<file path="config.mk">
export PLATFORM = asap7
export DESIGN_NAME = bitwise_logic_pipe_flat
export DESIGN_NICKNAME = d
export VERILOG_FILES = /design/src/rtl/bitwise_logic_pipe_pkg.sv /design/src/rtl/bitwise_logic_pipe_if.sv /design/src/rtl/bitwise_logic_pipe_stage.sv /design/src/rtl/bitwise_logic_pipe.sv /design/src/flat_wrapper.sv
export SDC_FILE = /design/constraint.sdc
export NUM_CORES = 1
export LEC_CHECK = 0
export CAP_MARGIN = 20
export CORE_ASPECT_RATIO = 0.8
export CORE_MARGIN = 2.5
export CORE_UTILIZATION = 45
export CORNER = BC
export DETAILED_ROUTE_END_ITERATION = 6
export DONT_BUFFER_PORTS = 1
export HOLD_SLACK_MARGIN = 15.0
export PLACE_DENSITY_LB_ADDON = 0.1
export SYNTH_ARGS = -nofsm -noshare
export SYNTH_HDL_FRONTEND = slang
export SYNTH_SLANG_ARGS = --single-unit
</file>
<file path="constraint.sdc">
# times in ps, capacitances in fF
create_clock -name clk -period 210 [get_ports clk]
set_input_delay 10.5 -clock clk [delete_from_list [all_inputs] [get_ports clk]]
set_output_delay 10.5 -clock clk [all_outputs]
set_load 1 [all_outputs]
</file>
<file path="src/rtl/bitwise_logic_pipe_pkg.sv">
// Shared types and the per-bit operation used by the bitwise_logic_pipe block.
// The optional transfer counter is enabled with LOGIC_PIPE_CNT_EN.
package logic_pipe_pkg;

    localparam int OP_W = 3;

    typedef enum logic [OP_W-1:0] {
        OP_NOT  = 3'd0,
        OP_AND  = 3'd1,
        OP_OR   = 3'd2,
        OP_XOR  = 3'd3,
        OP_NAND = 3'd4,
        OP_NOR  = 3'd5,
        OP_XNOR = 3'd6,
        OP_PASS = 3'd7
    } op_e;

    // Single-bit slice of the operation; the top replicates it across WIDTH.
    function automatic logic apply_op(op_e op, logic a, logic b);
        case (op)
            OP_NOT:  return ~a;
            OP_AND:  return a & b;
            OP_OR:   return a | b;
            OP_XOR:  return a ^ b;
            OP_NAND: return ~(a & b);
            OP_NOR:  return ~(a | b);
            OP_XNOR: return ~(a ^ b);
            OP_PASS: return a;
            default: return a;
        endcase
    endfunction

endpackage

</file>
<file path="src/rtl/bitwise_logic_pipe_if.sv">
// Operand/result handshake bus for bitwise_logic_pipe.
// xfer_cnt exists only when LOGIC_PIPE_CNT_EN is defined.
interface bitwise_logic_pipe_if #(
    parameter int WIDTH = 8,
    parameter int CNT_W = 8
);
    import logic_pipe_pkg::*;

    logic              cfg_we;
    logic [OP_W-1:0]   op_sel;
    logic              in_valid;
    logic              in_ready;
    logic [WIDTH-1:0]  a;
    logic [WIDTH-1:0]  b;
    logic              out_valid;
    logic              out_ready;
    logic [WIDTH-1:0]  result;
    logic [OP_W-1:0]   op_cur;
`ifdef LOGIC_PIPE_CNT_EN
    logic [CNT_W-1:0]  xfer_cnt;

    modport master (output cfg_we, op_sel, in_valid, a, b, out_ready,
                    input  in_ready, out_valid, result, op_cur, xfer_cnt);
    modport slave  (input  cfg_we, op_sel, in_valid, a, b, out_ready,
                    output in_ready, out_valid, result, op_cur, xfer_cnt);
`else
    modport master (output cfg_we, op_sel, in_valid, a, b, out_ready,
                    input  in_ready, out_valid, result, op_cur);
    modport slave  (input  cfg_we, op_sel, in_valid, a, b, out_ready,
                    output in_ready, out_valid, result, op_cur);
`endif

endinterface

</file>
<file path="src/rtl/bitwise_logic_pipe_stage.sv">
// One valid+data register stage of the logic pipe; holds when i_en is low.
module logic_pipe_stage #(
    parameter int WIDTH = 8
) (
    input  logic             clk,
    input  logic             rst_n,
    input  logic             i_en,
    input  logic             i_vld,
    input  logic [WIDTH-1:0] i_data,
    output logic             o_vld,
    output logic [WIDTH-1:0] o_data
);

    logic             r_vld;
    logic [WIDTH-1:0] r_data;

    always_ff @(posedge clk) begin
        if (!rst_n) begin
            r_vld  <= 1'b0;
            r_data <= '0;
        end else if (i_en) begin
            r_vld  <= i_vld;
            r_data <= i_data;
        end
    end

    assign o_vld  = r_vld;
    assign o_data = r_data;

endmodule

</file>
<file path="src/rtl/bitwise_logic_pipe.sv">
// Runtime-selectable bitwise operation followed by a LATENCY-deep valid/ready pipe.
// Define LOGIC_PIPE_CNT_EN to add the wrapping output-transfer counter xfer_cnt.
module bitwise_logic_pipe
    import logic_pipe_pkg::*;
#(
    parameter int WIDTH   = 8,
    parameter int LATENCY = 2,
    parameter int CNT_W   = 8
) (
    input  logic                 clk,
    input  logic                 rst_n,
    bitwise_logic_pipe_if.slave  bus
);

    op_e                         r_op;
    logic [WIDTH-1:0]            w_calc;
    logic                        w_adv;
    logic [LATENCY:0]            w_vld;
    logic [LATENCY:0][WIDTH-1:0] w_data;

    // The op register updates at the same edge a transfer is captured, so that
    // transfer still sees the old op.
    always_ff @(posedge clk) begin
        if (!rst_n)
            r_op <= OP_NOT;
        else if (bus.cfg_we)
            r_op <= op_e'(bus.op_sel);
    end

    always_comb begin
        w_calc = '0;
        for (int i = 0; i < WIDTH; i++)
            w_calc[i] = apply_op(r_op, bus.a[i], bus.b[i]);
    end

    // Whole pipe moves together; an empty output slot lets bubbles collapse.
    assign w_adv     = !w_vld[LATENCY] || bus.out_ready;
    assign w_vld[0]  = bus.in_valid;
    assign w_data[0] = w_calc;

    for (genvar g = 0; g < LATENCY; g++) begin : g_stage
        logic_pipe_stage #(.WIDTH(WIDTH)) u_stage (
            .clk    (clk),
            .rst_n  (rst_n),
            .i_en   (w_adv),
            .i_vld  (w_vld[g]),
            .i_data (w_data[g]),
            .o_vld  (w_vld[g+1]),
            .o_data (w_data[g+1])
        );
    end

    assign bus.in_ready  = w_adv;
    assign bus.out_valid = w_vld[LATENCY];
    assign bus.result    = w_data[LATENCY];
    assign bus.op_cur    = r_op;

`ifdef LOGIC_PIPE_CNT_EN
    localparam logic [CNT_W-1:0] CNT_ONE = 1;
    logic [CNT_W-1:0] r_cnt;

    always_ff @(posedge clk) begin
        if (!rst_n)
            r_cnt <= '0;
        else if (w_vld[LATENCY] && bus.out_ready)
            r_cnt <= r_cnt + CNT_ONE;
    end

    assign bus.xfer_cnt = r_cnt;
`endif

endmodule

</file>
<file path="src/flat_wrapper.sv">
// flat-port wrapper written by rule: the top's interface ports become plain ports
module bitwise_logic_pipe_flat import logic_pipe_pkg::*;
#(
    parameter int WIDTH   = 8,
    parameter int LATENCY = 2,
    parameter int CNT_W   = 8
)
  (clk, rst_n, bus_cfg_we, bus_op_sel, bus_in_valid, bus_a, bus_b, bus_out_ready, bus_in_ready, bus_out_valid, bus_result, bus_op_cur);
  bitwise_logic_pipe_if #(.WIDTH(WIDTH), .CNT_W(CNT_W)) bus_i ();
  input  logic clk;
  input  logic rst_n;
  input wire logic [$bits(bus_i.cfg_we)-1:0] bus_cfg_we;
  input wire logic [$bits(bus_i.op_sel)-1:0] bus_op_sel;
  input wire logic [$bits(bus_i.in_valid)-1:0] bus_in_valid;
  input wire logic [$bits(bus_i.a)-1:0] bus_a;
  input wire logic [$bits(bus_i.b)-1:0] bus_b;
  input wire logic [$bits(bus_i.out_ready)-1:0] bus_out_ready;
  output wire logic [$bits(bus_i.in_ready)-1:0] bus_in_ready;
  output wire logic [$bits(bus_i.out_valid)-1:0] bus_out_valid;
  output wire logic [$bits(bus_i.result)-1:0] bus_result;
  output wire logic [$bits(bus_i.op_cur)-1:0] bus_op_cur;
  assign bus_i.cfg_we = bus_cfg_we;
  assign bus_i.op_sel = bus_op_sel;
  assign bus_i.in_valid = bus_in_valid;
  assign bus_i.a = bus_a;
  assign bus_i.b = bus_b;
  assign bus_i.out_ready = bus_out_ready;
  assign bus_in_ready = bus_i.in_ready;
  assign bus_out_valid = bus_i.out_valid;
  assign bus_result = bus_i.result;
  assign bus_op_cur = bus_i.op_cur;
  bitwise_logic_pipe #(.WIDTH(WIDTH), .LATENCY(LATENCY), .CNT_W(CNT_W)) u_core (.clk(clk), .rst_n(rst_n), .bus(bus_i));
endmodule
</file>
Word level (Yosys, flattened, before mapping)
Index checks and enable logic that the tools add are counted.

Bits in registers: 21. Latch bits: 0. Memory bits (writable): 0. Bits in read-only memories: 0. Bits of input ports: 24. Output and inout port bits: 13. Logic and storage cells: 79. Memories kept: 0.

$add $sub $neg: 0. Multipliers: 0. Div/mod/pow operators: 0. $lt $le $gt $ge: 0. Equality and inequality tests: 7. Shift operators: 0. Multiplexer cells: 8. Bitwise logic cells: 56. Reduce and logical (&&, ||, !) cells: 3.

Operators by type and width (number): $pmux W1 S8 (8); $not A1 Y1 (32); $eq A3 B3 Y1 const B (4); $and A1 B1 Y1 (8); $or A1 B1 Y1 (8); $xor A1 B1 Y1 (8); $eq A3 B2 Y1 const B (2); $eq A3 B1 Y1 const B (1); $logic_not A3 Y1 (1); $logic_not A1 Y1 (1); $logic_or A1 B1 Y1 (1).

Longest topological paths before layout
Gate-level depths: netlist of run 1.

Depth in word-level cells: 3. Depth in mapped cells: 6. Depth with buffers taken out: 4.

Cells and area by module
A second synthesis of run 1 with hierarchy kept.

Cells, all modules: 217. Area, all modules: 24.480 um^2.

Modules (own cells, without submodules): bitwise_logic_pipe (instances 1, cells each 121, area each 12.378 um^2, sequential area each 0.875 um^2); logic_pipe_stage (instances 2, cells each 48, area each 6.051 um^2, sequential area each 2.624 um^2).

Worst setup path before layout of run 1
OpenSTA, ideal clock, no wires.

Kind: register -> register. Start: reg u_core.r_op[2] (netlist: u_core.bus.op_cur[2]). End: reg u_core.g_stage[0].u_stage.r_data[0]. Library setup time: 15.1 ps. Arrival time: 137.7 ps. Data required time: 194.9 ps. Setup slack: 57.1 ps. Stages on the path, launching flop included: 6. Path buffers: 2. Clock period less this slack: 152.9 ps. Path through: DFFHQNx1 BUFx6f BUFx3 AOI211x1 OA31x2 OA31x2.

Longest elaborated chain between the ends: 2. Elaborated cells between the ends (all ways): 9. Those cells by class: 7 x eq/ne; 1 x mux; 1 x reduce/logical.

RTL lines: start, declared (RTL line bitwise_logic_pipe.sv:15) `op_e r_op;`; start signal, assigned (RTL line bitwise_logic_pipe.sv:27) `r_op <= op_e'(bus.op_sel);`; $eq A3 B3 Y1 (tied with other cells); $pmux W1 S8 (*) (RTL line bitwise_logic_pipe_pkg.sv:20) `case (op)`; end signal, assigned (RTL line bitwise_logic_pipe_stage.sv:23) `r_data <= i_data;`; end, declared (RTL line bitwise_logic_pipe_stage.sv:15) `logic [WIDTH-1:0] r_data;`.

Mark *: on every way between the ends. The rest lies on a longest branch, timed or not. A chain may end at the register's enable or synchronous reset.

Final worst setup path of run 1
Start: reg u_core.r_op[0] (netlist: u_core.bus.op_cur[0]). End: reg u_core.g_stage[0].u_stage.r_data[5].

The elaborated chain is that of the path after synthesis.

==> results.md, run 1 <==
- Root buffer cell: BUFx2
- Synth area leaders: DFFHQNx1 24%, OA31x2 12%, OA211x2 9.2%
- Final min period: 197.5 ps
- Routability cong.: 0.4920
- Post-DP Area: 25.27 um2
- Worst slew pin tran: 73.88 ps
- Finish-stage setup viols: 0
- Total vias in the final route: 1,966
- Placed instance count: 233
- Antenna cells: 0
- Final core utilization: 54.81%
- Fraction of layout cells with a size suffix above 1: 50.82%
- YS warnings: 1
- Setup Skew: 1.786 ps
- Final ANT Viol Nets: 0
- Clk buf depth: 2
- Most frequent cells in the layout: 58 x BUFx2, 24 x INVx1, 21 x DFFHQNx1
- Synth top area share: 24.03%
- Clk slew on worst S/H paths: 28 ps
- H-tree depth: 1
- Hold WC Path Type: in -> reg
- Pwr dens: 14,150 nW/um2
- First drt pass iteration count: 2
- Vias per std cell: 6.733
- DR iter-0 viols: 53
- DRC: 0
- M3 Wirelength: 245 um
- Wire length on M2: 187 um
- Design Area, Final: 29.73 um2
- First-pass GRT wire length: 851 um
- Register area share after synthesis: 24.03%
- Vias in the first global route: 1,774
- Starting density of the core: 46.99%
- Setup_tns: 0 ps
- Post-route clock period utilization: 94.04%
- Final WL: 536 um
- Synthesized Nets: 225
- Status: finished clean
- Total power: 0.4206 mW
- Pleak: 17.75 nW
- WL M4: 64 um
- Clk Latency, worst-skew pair: 34 ps
- CP Class: reg -> reg
- Most common cell after layout, fill and taps aside: BUFx2
- I/O Pins: 37
- Die height: 11.73 um
- Routed WL per cell: 1.836 um
- CP max FO: 14
- Synthesized area: 25.49 um2
- Relative slew slack: 76.91%
- Crit path required time: 239 ps
- Max-Cap Viols: 0
- Max Freq: 5.064 GHz
- Worst Setup End Kind: flop
- Yosys top cell by area: DFFHQNx1
- Slew Viols, Final: 0
- Fin. Hold Viols: 0
- Synth Register Bits: 21
- Synth unique cells: 30
- Total CTS buffers: 3
- Largest net degree at the start of global routing: 27
- Nets: 269
- Layout Area Growth over Synthesis: 16.65%
- TritonCTS clock tree: done
- Post-DP HPWL: 375.9 um
- IO Port Bufs: 0
- Cell count after synthesis: 201
- Clock sink total: 21
- Die Wd: 13.41 um
- WP data arrival: 226 ps
- RSZ-0062 raised after global routing: false
- GRT overflow: 0
- Mapped Avg Cell Area: 0.1268 um2
- Row cnt: 24
- Die area: 157.3 um2
- Startpoint types: flop
- Total GRT Usage: 4.084%
- Peak VDD IR: 0.003394 V
- Core area: 54.24 um2
- Post-Layout Cell Count: 292
==> cell usage after synthesis <==
library cell  count
AOI211x1          6
OA211x2          20
XNOR2x2           4
BUFx6f            2
INVx3             1
XOR2x2            2
AO221x1           1
BUFx12f           1
OA31x2           14
OR4x1             7
OAI21x1           2
INVx2             2
BUFx4f            3
OR2x2             2
NOR2x1            7
AND4x1           11
BUFx3             5
AND3x1            2
INVx6             1
OR3x1             9
AOI21x1           8
AND2x2            2
INVx1            24
NOR3x1            1
AO21x1            1
DFFHQNx1         21
BUFx2            11
OA21x2           11
NAND2x1          17
XNOR2x1           3
==> per-layer routing <==
metal	vias up	global-route usage (%)	share of wire [%]
M1	787	-	-
M2	1033	8.536	35
M3	121	7.592	46
M4	25	1.791	12
M5	0	2.005	7.1
M6	0	0	0
M7	-	0	0
==> sequential cells by signal, indices dropped and copies added (netlist names) <==
| signal | count |
|---|---|
| u_core.bus.op_cur | 3 |
| u_core.g_stage.u_stage.o_vld | 2 |
| u_core.g_stage.u_stage.o_data | 16 |
==> metrics by stage <==
stage,hold slack (ps),setup WS [ps]
6_report,16.38,12.51
3_5_place_dp,13.82,45.08
4_1_cts,15.90,14.13
5_1_grt,15.06,6.687
2_1_floorplan,21.58,57.12
3_3_place_gp,13.44,45.68
==> power breakdown <==
part / internal (mW) / total, mW / switching, mW
logic: 0.0786 / 0.143 / 0.0648
clock network: 0.0517 / 0.0997 / 0.0480
registers: 0.168 / 0.177 / 0.00954
total: 0.298 / 0.421 / 0.122
==> worst max-delay path, cell delays in order, from the launching register on <==
cell	delay, ps
DFFHQNx1	52
BUFx3	29
NOR3x1	31
AOI21x1	11
BUFx2	16
NAND2x1	7
BUFx2	14
OA31x2	18
BUFx2	12
==> repair_timing <==
| action | in CTS | in global routing |
|---|---|---|
| hold endpoints to repair | 21 | 1 |
| gates resized for setup | 0 | 0 |
| setup buffers | 0 | 0 |
| hold buffers | 54 | 1 |
| endpoints found under the setup margin | 0 | 0 |
==> worst paths after layout <==
check / startpoint / to / slack [ps] / depth (start not counted)
worst max-delay path: u_core.bus.op_cur[0] / u_core.g_stage[0].u_stage.o_data[5] / 13 / 8
worst min-delay path: bus_b[0] / u_core.g_stage[0].u_stage.o_data[0] / 16 / 4
worst max register to register: u_core.bus.op_cur[0] / u_core.g_stage[0].u_stage.o_data[5] / 13 / 8
worst min register to register: u_core.g_stage[0].u_stage.o_vld / u_core.g_stage[0].u_stage.o_vld / 53 / 2
==> cells by family after synthesis <==
family / Yosys count / share of synthesized area (%)
xor+xnor: 9 / 5.835
simple gates: 58 / 21.22
compound gates: 63 / 35.18
flops: 21 / 24.03
buf+inv: 50 / 13.73
==> cell type report <==
type / count / area, um2
inverters: 28 / 1.356
clock buffers: 4 / 0.4520
repair buffers: 61 / 4.534
multi-input cells: 130 / 15.86
flip-flops and latches: 21 / 6.124
fillers: 288 / 24.51
well taps: 48 / 1.400
Power figures use the tool's default switching activity.
==> run 2: changes to the inputs <==
--- a/config.mk
+++ b/config.mk
@@ -13,7 +13,7 @@
 export DETAILED_ROUTE_END_ITERATION = 6
 export DONT_BUFFER_PORTS = 1
 export HOLD_SLACK_MARGIN = 15.0
-export PLACE_DENSITY_LB_ADDON = 0.1
 export SYNTH_ARGS = -nofsm -noshare
 export SYNTH_HDL_FRONTEND = slang
 export SYNTH_SLANG_ARGS = --single-unit
+export TNS_END_PERCENT = 50
==> results.md, run 2 (synthesis results as in run 1) <==
- Total power: 0.3927 mW (-6.6%)
- Worst Setup End Kind: flop
- Final WL: 546 um (+1.9%)
- GRT overflow: 0 (unchanged)
- Final min period: 202.6 ps (+5.140 ps)
- Peak VDD IR: 0.002389 V (-30%)
- TritonCTS clock tree: done
- IO Port Bufs: 0 (unchanged)
- Die area: 157.3 um2 (unchanged)
- Most frequent cells in the layout: 59 x BUFx2, 24 x INVx1, 21 x DFFHQNx1
- Seq pwr share: 45.2% (+3.0 points)
- Startpoint types: flop
- I/O Pins: 37 (unchanged)
- Clock sink total: 21 (unchanged)
- Crit-path max cell delay: 73 ps (+21 ps)
- Largest net degree at the start of global routing: 31 (+15%)
- Root buffer cell: BUFx2
- Finish-stage setup viols: 0 (unchanged)
- Hold Path Depth: 4 (unchanged)
- First drt pass iteration count: 3 (+1)
- Total CTS buffers: 3 (unchanged)
- Post-place setup slack: 37.24 ps (-7.839 ps)
- Fraction of power consumed by combinational cells: 36.5% (+2.4 points)
- Final setup margin: 7.371 ps (-5.140 ps)
- Largest delay share family, worst path: flip-flops
- Max Freq: 4.935 GHz (-2.5%)
- Total GRT Usage: 4.215% (+0.13 points)
- Vias per std cell: 6.645 (-1.3%)
- Bufs and invs on worst path: 3 (-1)
- Clk Latency, worst-skew pair: 34 ps (about the same)
- WHS: 17.18 ps (+0.7990 ps)
- Post-DP HPWL: 370.7 um (-1.4%)
- First-pass GRT wire length: 874 um (+2.7%)
- Core area: 54.24 um2 (unchanged)
- Fin. Hold Viols: 0 (unchanged)
- Slew Viols, Final: 0 (unchanged)
- Max-Cap Viols: 0 (unchanged)
- Relative slew slack: 74.85% (-2.1 points)
- Vias in the first global route: 1,802 (+1.6%)
- Hold WC Path Type: in -> reg
- Cell mode on critical path: BUFx2
- Setup_tns: 0 ps (unchanged)
- Pwr dens: 13,330 nW/um2 (-5.8%)
- DRC: 0 (unchanged)
- Worst Reg-to-Reg Cells: 7 (-1)
- Crit path cell chain: NOR3x1, AOI21x1, BUFx2, NAND2x1, BUFx2, OA31x2, BUFx2
- CP Class: reg -> reg
- DR iter-0 viols: 52 (-1.9%)
- Sw Pwr: 0.1209 mW (-1.2%)
- Most common cell after layout, fill and taps aside: BUFx2
- Total vias in the final route: 1,927 (-2.0%)
- Fraction of layout cells with a size suffix above 1: 50.41% (-0.41 points)
- Antenna cells: 0 (unchanged)
- H-tree depth: 1 (unchanged)
- Clk slew on worst S/H paths: 26 ps (-2 ps)
- Fillers: 275 (-4.5%)
- Sw Ratio: 30.79% (+1.7 points)
- Crit path required time: 246 ps (+7 ps)
- Pleak: 17.46 nW (-1.6%)
- Worst slew pin tran: 80.49 ps (+6.611 ps)
- CP max FO: 13 (-1)
- Die height: 11.73 um (unchanged)
- Clk pwr share: 18.3% (-5.4 points)
- Die Wd: 13.41 um (unchanged)
- WP data arrival: 239 ps (+12 ps)
- Nets: 267 (-0.74%)
- Routed WL per cell: 1.883 um (+2.6%)
- Internal power: 0.2718 mW (-8.9%)
- Status: finished clean
- Routability cong.: 0.4875 (-0.91%)
- Row cnt: 24 (unchanged)
- WP depth: 7 (-1)
- RSZ-0062 raised after global routing: false
- Starting density of the core: 46.99% (unchanged)
- Clk buf depth: 2 (unchanged)
- Final ANT Viol Nets: 0 (unchanged)
- Post-route clock period utilization: 96.49% (+2.4 points)
- Layout Area Growth over Synthesis: 15.56%
- Max FFs per register: 16 (unchanged)
- Setup Skew: 2.208 ps (+0.4224 ps)
- Worst path slowest cell: DFFHQNx1
[run 2: area by class of cell]
| class | instances | area, um2 | area share (%) |
|---|---|---|---|
| Clock buffer | 4 | 0.2916 | 0.9901 |
| Sequential cell | 21 | 6.124 | 20.79 |
| Multi-Input combinational cell | 130 | 15.86 | 53.86 |
| Timing Repair Buffer | 59 | 4.418 | 15.00 |
| Tap cell | 48 | 1.400 | 4.752 |
| Inverter | 28 | 1.356 | 4.604 |
[run 2: power groups by stage]
stage	combinational (mW)	sequential (mW)	clock [mW]
CTS	0.144	0.177	0.0728
finish	0.143	0.177	0.0718
global route	0.150	0.178	0.0765
floorplan	0.121	0.180	0
global placement	0.107	0.183	0
detailed placement	0.109	0.183	0
[run 2: layer usage]
metal  up-vias  routed length (um)  GRT usage, %
M1         782                   -             -
M2        1021                 197         8.385
M3         104                 255         8.304
M4          20                  53         1.564
M5           0                  39         2.239
M6           0                   0             0
M7           -                   0             0
[run 2: final timing paths]
path	start	end	slack [ps]
hold / removal	bus_b[0]	u_core.g_stage[0].u_stage.o_data[0]	17
setup / recovery	u_core.bus.op_cur[1]	u_core.g_stage[0].u_stage.o_data[7]	7
setup reg to reg	u_core.bus.op_cur[1]	u_core.g_stage[0].u_stage.o_data[7]	7
hold reg to reg	u_core.g_stage[0].u_stage.o_vld	u_core.g_stage[0].u_stage.o_vld	53
[run 2: repair_timing]
item / CTS / global route
hold buffers: 55 / 0
setup buffers: 0 / 0
resized for setup: 0 / 0
hold endpoints to repair: 21 / 0
[run 2: worst register-to-register path: stages, from the launching register on]
cell      delay (ps)
DFFHQNx1          73
NOR3x1            51
AOI21x1           16
BUFx2             16
NAND2x1            6
BUFx2             14
OA31x2            16
BUFx2             13
[run 2: per-stage QoR]
step	area, um2	instances	utilization, %
6_report	29.45	290	54.30
5_1_grt	29.45	290	54.30
4_1_cts	29.45	290	54.30
3_5_place_dp	25.15	231	46.37
3_3_place_gp	25.15	231	46.37
2_1_floorplan	25.49	201	-
==> run 3: changes to the inputs <==
--- a/config.mk
+++ b/config.mk
@@ -5,11 +5,12 @@
 export SDC_FILE = /design/constraint.sdc
 export NUM_CORES = 1
 export LEC_CHECK = 0
-export CAP_MARGIN = 20
+export CAP_MARGIN = 30
 export CORE_ASPECT_RATIO = 0.8
 export CORE_MARGIN = 2.5
 export CORE_UTILIZATION = 45
 export CORNER = BC
+export CTS_BUF_LIST = BUFx8_ASAP7_75t_R BUFx16f_ASAP7_75t_R
 export DETAILED_ROUTE_END_ITERATION = 6
 export DONT_BUFFER_PORTS = 1
 export HOLD_SLACK_MARGIN = 15.0
==> results.md, run 3 (synthesis results as in run 1) <==
- Hold WC Path Type: in -> reg
- H-tree depth: 1 (unchanged)
- Starting density of the core: 46.99% (unchanged)
- CP max FO: 13 (unchanged)
- Cell mode on critical path: BUFx2
- Worst path slowest cell: DFFHQNx1
- Pwr dens: 14,870 nW/um2 (+12%)
- Status: finished clean
- Relative slew slack: 74.94% (+0.092 points)
- Final core utilization: 53.47% (-0.83 points)
- WP data arrival: 235 ps (-4 ps)
- Nets: 257 (-3.7%)
- Routed WL per cell: 1.900 um (+0.92%)
- First drt pass iteration count: 3 (unchanged)
- Crit path cell chain: NOR3x1, AOI21x1, BUFx2, NAND2x1, BUFx2, OA31x2, BUFx2
- Total CTS buffers: 3 (unchanged)
- Max FFs per register: 16 (unchanged)
- Layout Area Growth over Synthesis: 13.79%
- Fillers: 274 (-0.36%)
- Crit-path max cell delay: 70 ps (-3 ps)
- DR iter-0 viols: 51 (-1.9%)
- Worst Setup End Kind: flop
- Root buffer cell: BUFx8
- DRC: 0 (unchanged)
- Final min period: 204.4 ps (+1.728 ps)
- Die area: 157.3 um2 (unchanged)
- Register Area: 6.124 um2 (unchanged)
- Vias in the first global route: 1,767 (-1.9%)
- Final WL: 532 um (-2.6%)
- Final ANT Viol Nets: 0 (unchanged)
- Clk Latency, worst-skew pair: 34 ps (about the same)
- Clk slew on worst S/H paths: 12 ps (-14 ps)
- Die Wd: 13.41 um (unchanged)
- Most frequent cells in the layout: 45 x BUFx2, 25 x INVx1, 21 x DFFHQNx1
- GRT overflow: 0 (unchanged)
- Largest delay share family, worst path: flip-flops
- First-pass GRT wire length: 847 um (-3.1%)
- Core area: 54.24 um2 (unchanged)
- PostCTS Resize Cnt: 0 (unchanged)
- RSZ-0062 raised after global routing: false
- Final setup margin: 5.643 ps (-1.728 ps)
- Bufs and invs on worst path: 3 (unchanged)
- Post-CTS Hold Fix Bufs: 45 (-18%)
- Startpoint types: flop
- Most common cell after layout, fill and taps aside: BUFx2
- Fin. Hold Viols: 0 (unchanged)
- Slew Viols, Final: 0 (unchanged)
- Setup Skew: 1.386 ps (-0.8216 ps)
- Vias per std cell: 6.668 (+0.35%)
- Clk buf depth: 2 (unchanged)
- Pleak: 17.32 nW (-0.79%)
- Antenna cells: 0 (unchanged)
- Post-DP HPWL: 370.7 um (unchanged)
- Setup_tns: 0 ps (unchanged)
- Max-Cap Viols: 0 (unchanged)
- CP Class: reg -> reg
- Number of setup buffers added after CTS: 0 (unchanged)
- Clock sink total: 21 (unchanged)
- IO Port Bufs: 0 (unchanged)
- Largest net degree at the start of global routing: 31 (unchanged)
- Max Freq: 4.893 GHz (-0.85%)
- Fraction of layout cells with a size suffix above 1: 47.84% (-2.6 points)
- Worst slew pin tran: 80.19 ps (-0.2960 ps)
- Crit path required time: 240 ps (-6 ps)
- TritonCTS clock tree: done
- Post-place setup slack: 37.24 ps (unchanged)
- Finish-stage setup viols: 0 (unchanged)
- Post-route clock period utilization: 97.31% (+0.82 points)
- Total GRT Usage: 4.092% (-0.12 points)
- I/O Pins: 37 (unchanged)
- Row cnt: 24 (unchanged)
- Area occupied by multi-input gates: 15.86 um2 (unchanged)
- Routability cong.: 0.4875 (unchanged)
- Die height: 11.73 um (unchanged)
- Peak VDD IR: 0.003217 V (+35%)
- Total vias in the final route: 1,867 (-3.1%)
run 3: cell types whose count changed in the layout (fill, tap and decap cells not counted):
cell	change
BUFx2	-14
BUFx8	+3
INVx1	+1
run 3: worst paths after layout:
path	slack [ps]	end	depth (start not counted)	startpoint
min	16	u_core.g_stage[0].u_stage.o_data[0]	4	bus_b[0]
max reg2reg	6	u_core.g_stage[0].u_stage.o_data[7]	7	u_core.bus.op_cur[1]
max	6	u_core.g_stage[0].u_stage.o_data[7]	7	u_core.bus.op_cur[1]
min reg2reg	53	u_core.g_stage[0].u_stage.o_vld	2	u_core.g_stage[0].u_stage.o_vld
run 3: worst register-to-register path, stage by stage (launching register included):
cell      delay (ps)
DFFHQNx1          70
NOR3x1            50
AOI21x1           16
BUFx2             16
NAND2x1            6
BUFx2             14
OA31x2            16
BUFx2             13
run 3: cell type report:
cell class / instances / share of cell area [%]
timing repair buffer: 49 / 12.72
sequential: 21 / 21.12
multi-input combinational: 130 / 54.70
inverter: 28 / 4.676
clock buffer: 3 / 1.810
tap: 48 / 4.827
clock inverter: 1 / 0.1508
run 3: routing by layer:
| metal | GRT usage (%) | wire length, um | vias up |
|---|---|---|---|
| M5 | 2.525 | 44 | 0 |
| M2 | 7.968 | 190 | 991 |
| M4 | 1.665 | 54 | 22 |
| M6 | 0 | 0 | 0 |
| M3 | 7.842 | 243 | 93 |
| M7 | 0 | 0 | - |
| M1 | - | - | 761 |
run 3: through the flow:
stage	power [mW]	std cells	area, um2	hold slack (ps)
2_1_floorplan	0.3010	201	25.49	21.58
3_3_place_gp	0.2907	231	25.15	13.41
3_5_place_dp	0.2924	231	25.15	14.14
4_1_cts	0.4328	280	29.00	15.20
5_1_grt	0.4428	280	29.00	16.38
6_report	0.4312	280	29.00	15.96
run 3: power breakdown:
part / switching (mW) / internal [mW]
Clock: 0.0482 / 0.0660
Sequential: 0.00955 / 0.169
Combinational: 0.0632 / 0.0749
